===== src/rtl/prt_dprx_scrm.sv =====
// DisplayPort RX lane descrambler: keeps the x^16+x^5+x^4+x^3+1 LFSR in step across
// P_SPL symbols per clock, resynchronises it on SR, and tracks lock via SR spacing.
module prt_dprx_scrm #(
    parameter int P_SIM = 0,
    parameter int P_SPL = 2
) (
    input  logic                 RST_IN,
    input  logic                 CLK_IN,
    input  logic                 CTL_EN_IN,
    input  logic [P_SPL-1:0]     LNK_K_IN,
    input  logic [8*P_SPL-1:0]   LNK_DAT_IN,
    output logic [P_SPL-1:0]     LNK_K_OUT,
    output logic [8*P_SPL-1:0]   LNK_DAT_OUT,
    output logic                 STA_LOCK_OUT,
    output logic                 STA_SR_ERR_OUT
);

    localparam int          P_SR_TMO  = (P_SIM != 0) ? 16 : 1024;
    localparam logic [11:0] TMO_CNT   = 12'(P_SR_TMO);
    localparam logic [15:0] LFSR_SEED = 16'hFFFF;
    localparam logic [7:0]  SYM_BS    = 8'hBC;
    localparam logic [7:0]  SYM_SR    = 8'h1C;

    typedef enum logic {UNLOCK, LOCK} state_t;

    logic               en_r;
    logic [15:0]        lfsr_q;
    logic [15:0]        lfsr_end;
    logic [P_SPL-1:0]   k_nxt;
    logic [8*P_SPL-1:0] dat_nxt;
    logic               any_sr;
    logic               any_mark;
    state_t             state_q, state_nxt;
    logic [11:0]        cnt_q, cnt_nxt, cnt_inc;
    logic               tmo;

    // Galois form of the serial LFSR: 8 single-bit shifts per symbol.
    function automatic logic [15:0] lfsr_adv8(input logic [15:0] s);
        logic [15:0] r;
        r = s;
        for (int b = 0; b < 8; b++) begin
            if (r[15])
                r = {r[14:0], 1'b0} ^ 16'h0039;
            else
                r = {r[14:0], 1'b0};
        end
        return r;
    endfunction

    function automatic logic [7:0] lfsr_mask(input logic [15:0] s);
        logic [7:0] m;
        m = 8'h00;
        for (int j = 0; j < 8; j++)
            m[j] = s[15-j];
        return m;
    endfunction

    always_ff @(posedge CLK_IN)
        en_r <= CTL_EN_IN;

    // Sublane chain: each symbol gets the state left by the previous one (or the seed after SR).
    always_comb begin
        logic [15:0] s;
        logic [7:0]  d;
        logic        k;
        logic        sr;
        s        = en_r ? lfsr_q : LFSR_SEED;
        k_nxt    = LNK_K_IN;
        dat_nxt  = LNK_DAT_IN;
        any_sr   = 1'b0;
        any_mark = 1'b0;
        for (int i = 0; i < P_SPL; i++) begin
            k  = LNK_K_IN[i];
            d  = LNK_DAT_IN[8*i +: 8];
            sr = en_r && k && (d == SYM_SR);
            if (en_r) begin
                if (sr)
                    dat_nxt[8*i +: 8] = SYM_BS;
                else if (!k)
                    dat_nxt[8*i +: 8] = d ^ lfsr_mask(s);
                if (k && (d == SYM_BS || d == SYM_SR))
                    any_mark = 1'b1;
            end
            any_sr = any_sr | sr;
            s = sr ? LFSR_SEED : lfsr_adv8(s);
        end
        lfsr_end = s;
    end

    // SR wins over a simultaneous timeout: the lock is refreshed and no error is raised.
    always_comb begin
        state_nxt = state_q;
        cnt_nxt   = cnt_q;
        tmo       = 1'b0;
        cnt_inc   = (cnt_q == 12'hFFF) ? cnt_q : cnt_q + 12'd1;
        if (!en_r) begin
            state_nxt = UNLOCK;
            cnt_nxt   = 12'd0;
        end else begin
            case (state_q)
                UNLOCK: begin
                    if (any_sr) begin
                        state_nxt = LOCK;
                        cnt_nxt   = 12'd0;
                    end
                end
                LOCK: begin
                    if (any_sr) begin
                        cnt_nxt = 12'd0;
                    end else if (any_mark) begin
                        cnt_nxt = cnt_inc;
                        if (cnt_inc >= TMO_CNT) begin
                            state_nxt = UNLOCK;
                            tmo       = 1'b1;
                        end
                    end
                end
                default: state_nxt = UNLOCK;
            endcase
        end
    end

    always_ff @(posedge CLK_IN or posedge RST_IN) begin
        if (RST_IN) begin
            lfsr_q         <= LFSR_SEED;
            LNK_K_OUT      <= '0;
            LNK_DAT_OUT    <= '0;
            state_q        <= UNLOCK;
            cnt_q          <= 12'd0;
            STA_LOCK_OUT   <= 1'b0;
            STA_SR_ERR_OUT <= 1'b0;
        end else begin
            lfsr_q         <= en_r ? lfsr_end : LFSR_SEED;
            LNK_K_OUT      <= k_nxt;
            LNK_DAT_OUT    <= dat_nxt;
            state_q        <= state_nxt;
            cnt_q          <= cnt_nxt;
            STA_LOCK_OUT   <= (state_q == LOCK);
            STA_SR_ERR_OUT <= tmo;
        end
    end

endmodule


===== config.mk =====
export PLATFORM = asap7
export DESIGN_NAME = prt_dprx_scrm
export DESIGN_NICKNAME = d
export VERILOG_FILES = /design/src/rtl/prt_dprx_scrm.sv
export SDC_FILE = /design/constraint.sdc
export NUM_CORES = 1
export LEC_CHECK = 0
export BUFFER_PORTS_ARGS = -buffer_cell BUFx2_ASAP7_75t_R
export CORE_MARGIN = 2.5
export CORE_UTILIZATION = 45
export CORNER = WC
export CTS_BUF_LIST = BUFx4_ASAP7_75t_R BUFx8_ASAP7_75t_R
export CTS_CLUSTER_SIZE = 25
export DETAILED_ROUTE_END_ITERATION = 12
export GPL_ROUTABILITY_DRIVEN = 0
export PLACE_DENSITY = 0.69
export SYNTH_ARGS = -nofsm -noshare
export SYNTH_HDL_FRONTEND = slang
export SYNTH_SLANG_ARGS = --single-unit

===== constraint.sdc =====
# times in ps, capacitances in fF
create_clock -name CLK_IN -period 470 [get_ports CLK_IN]
set_clock_uncertainty 10 [all_clocks]
set_input_delay 47 -clock CLK_IN [delete_from_list [all_inputs] [get_ports CLK_IN]]
set_output_delay 47 -clock CLK_IN [all_outputs]
set_load 1 [all_outputs]

==> impl_results.md <==
- Status: complete, no violations
- Die Ht: 14.7 um
- Final setup margin: about 17 ps
- Gr ovfl total: 0
- Yosys top cell by area: DFFASRHQNx1
- CTS tree: done
- FF+latch area: roughly 19 sq um
- Largest net degree at the start of global routing: 22
- Sequential-to-total area share from yosys stat: between 40% and 50%
- Clock H-tree levels: 2
- Crit path kind: reg -> reg
- Final hold violation count: 0
- Starting density of the core: between 40% and 50%
- Die footprint: around 220 sq um
- Port bufs: 40
- Clock Latency Late Sink: between 80 and 90 ps
- Area delta synth->final: 23.5%
- Final Instance Area: approximately 52 sq um
- Final setup vio count: 0
- WL final: 775 um
- Reg-to-Reg End: cnt_q[9]$_DFFE_PP0P_
- Worst-path maximum fanout: 4
- Wire per inst: approximately 1.7 um
- Yosys Warn Count: 1
- # hold bufs at CTS: 21
- R2R Setup Slk: between 15 and 20 ps
- Syn Area/Cell: roughly 0.16 sq um
- Worst min-delay path category: in -> async
- Post-DR vias/cell: approximately 6
- Post-layout min period: about 450 ps
- Clk sinks: 50
- # IOs: about 40
- FMAX: between 2000 and 2500 MHz
- DR vias: 2684
- Gr usage total: 4.47%
- Pre-CTS setup slack: around 21 ps
- Antenna-violating nets left: 0
- Drc violations: 0
- Fill cells: approximately 450
- Post-synthesis cell area: 42.1 sq um
- Max_slew headroom: roughly half
- First-pass GRT wire length: between 1000 and 1500 um
- Die Width: around 15 um
- CTS buffer count: 5
- Synth Register Bits: 50
- Share of the synthesized area in the top cell type: around 44%
- Initial DRT Pass Iterations: 2
- Final net count: between 400 and 500
- Post-Syn Instances: around 260
- RR Startpoint: cnt_q[4]$_DFFE_PP0P_
- Synth top area cells: DFFASRHQNx1, XNOR2x2, AO21x1, XOR2x2, NAND2x1
- Post-CTS Setup Inserts: 0
- Critical Path RT: approximately 540 ps
- Share of cells above drive strength 1: around 46%
- Initial DRC count: 35
- Clock Tree Root: BUFx4
- Multi-input gate area: roughly 21 sq um
- Clock buffer depth: 2
- Post-synth cell types: 31
- Worst EP arrival: approximately 520 ps
- Post-CTS Resized: 0
- Placed cell area: 49.6 sq um
- RSZ-0062 raised after global routing: false
- Final Power: between 0.4 and 0.5 mW
- Util after Layout: a little under three fifths
- Number of cell rows: 35
- Core Box Area: 90.8 sq um
- Vias in the first global route: around 2500
- Fin crit share: 96.3%
- Post-DP HPWL: just over 600 um
- Worst setup EP type: flip-flop
- Worst r2r path cells: 6
- Worst Tran Pin Value: about 160 ps
- Worst setup SP type: flip-flop
- Pwr/cell area: between 9000 and 10000 mW/mm^2
- Diode count: 0
- Clk pin slew, worst setup/hold paths: about 38 ps
- Worst VDD drop: 4000 uV
- Max-Cap Viols: 0
- Slew Viols, Final: 0
- Leakage: 477 nW
==> synth_stat cells <==
library cell,number
INVx1,26
OAI21x1,9
BUFx3,3
OR2x2,9
OR3x2,1
AND4x1,1
OR2x4,2
NOR3x2,1
NOR3x1,3
NAND3x1,1
OR4x2,4
OR4x1,3
OA31x2,1
OR3x1,17
XNOR2x2,51
OAI22x1,1
XOR2x2,10
NOR2x1,3
DFFASRHQNx1,49
BUFx2,7
OR5x2,2
AO21x1,19
AND2x2,3
NAND2x1,17
BUFx5,1
TIEHIx1,1
AND3x1,9
BUFx6f,1
OA211x2,4
DFFHQNx1,1
OA21x2,2
==> state kept, by name, summed over array words and instances, names as in the netlist <==
signal and cells:
LNK_DAT_OUT 16, lfsr_q 16, STA_SR_ERR_OUT 1, LNK_K_OUT 2, cnt_q 12, en_r 1, state_q 1, STA_LOCK_OUT 1
==> per-layer routing <==
layer | global-route usage [%] | share of wire [%] | vias up | wire length [um]
M4 | 1.24 | 7.6 | 20 | 59
M7 | 0 | 0 | - | 0
M6 | 0 | 0 | 0 | 0
M5 | 1.30 | 2.6 | 0 | 20
M2 | 10.5 | 41 | 1523 | 319
M1 | - | - | 1038 | -
M3 | 8.71 | 48 | 103 | 375
==> critical path, stage by stage, from the launching register on <==
cell and delay (ps):
DFFASRHQNx1 98, OR5x2 93, BUFx2 39, OR3x1 61
OR3x1 60, OR4x1 62, AND3x1 27
==> area by class of cell <==
cell class / count / area share [%]
Tie cell: 49 / 4.12
Tap cell: 70 / 3.93
Timing Repair Buffer: 80 / 11.4
Multi-Input combinational cell: 173 / 40.4
Sequential cell: 50 / 36.3
Clock inverter: 1 / 0.112
Inverter: 26 / 2.22
Clock buffer: 7 / 1.51
==> power by group <==
part	total, mW	switching (mW)	leakage, nW	internal (mW)
Clock	0.0527	0.0287	13.9	0.0241
Sequential	0.133	0.0169	120	0.116
Combinational	0.314	0.111	344	0.203
Total	0.500	0.156	477	0.343
==> how the worst max path moves through the flow <==
stage | from | endpoint | depth (start not counted)
after floorplan | cnt_q[3]$_DFFE_PP0P_ | cnt_q[7]$_DFFE_PP0P_ | 7
after global placement | LNK_K_IN[1] | cnt_q[2]$_DFFE_PP0P_ | 7
after detailed placement | cnt_q[4]$_DFFE_PP0P_ | cnt_q[6]$_DFFE_PP0P_ | 6
after CTS | cnt_q[4]$_DFFE_PP0P_ | cnt_q[9]$_DFFE_PP0P_ | 6
after global routing | cnt_q[4]$_DFFE_PP0P_ | cnt_q[7]$_DFFE_PP0P_ | 6
final | cnt_q[4]$_DFFE_PP0P_ | cnt_q[9]$_DFFE_PP0P_ | 6
==> cell usage in the layout (no fill, tap or decap), types with 3 or more instances in the layout <==
| master | n |
|---|---|
| BUFx4 | 6 |
| TIEHIx1 | 49 |
| OA211x2 | 4 |
| XNOR2x2 | 51 |
| INVx1 | 25 |
| XOR2x2 | 10 |
| AND2x2 | 3 |
| OAI21x1 | 9 |
| OR3x1 | 17 |
| OR4x1 | 3 |
| AND3x1 | 9 |
| OR2x2 | 9 |
| NOR3x1 | 3 |
| OR4x2 | 4 |
| BUFx2 | 78 |
| NOR2x1 | 3 |
| AO21x1 | 19 |
| DFFASRHQNx1 | 49 |
| NAND2x1 | 17 |
==> through the flow <==
| step | TNS, ps | cells | hold slack, ps |
|---|---|---|---|
| final | 0 | 456 | 5.12 |
| after global routing | 0 | 456 | 1.20 |
| after CTS | 0 | 456 | 3.10 |
| after detailed placement | 0 | 427 | 46.4 |
| after global placement | 0 | 427 | 46.0 |
| after floorplan | -23.1 | 310 | 18.1 |
==> cell families after synthesis <==
| logic type | count (synthesis) | share of synthesized area [%] |
|---|---|---|
| other | 1 | 0.104 |
| DFF | 50 | 44.8 |
| AOI/OAI and AO/OA | 36 | 8.90 |
| xor gates and xnor gates | 61 | 23.2 |
| and+or+nand+nor | 76 | 17.8 |
| buffers and inverters | 38 | 5.16 |
No activity file was read; power rests on OpenSTA's default activity.
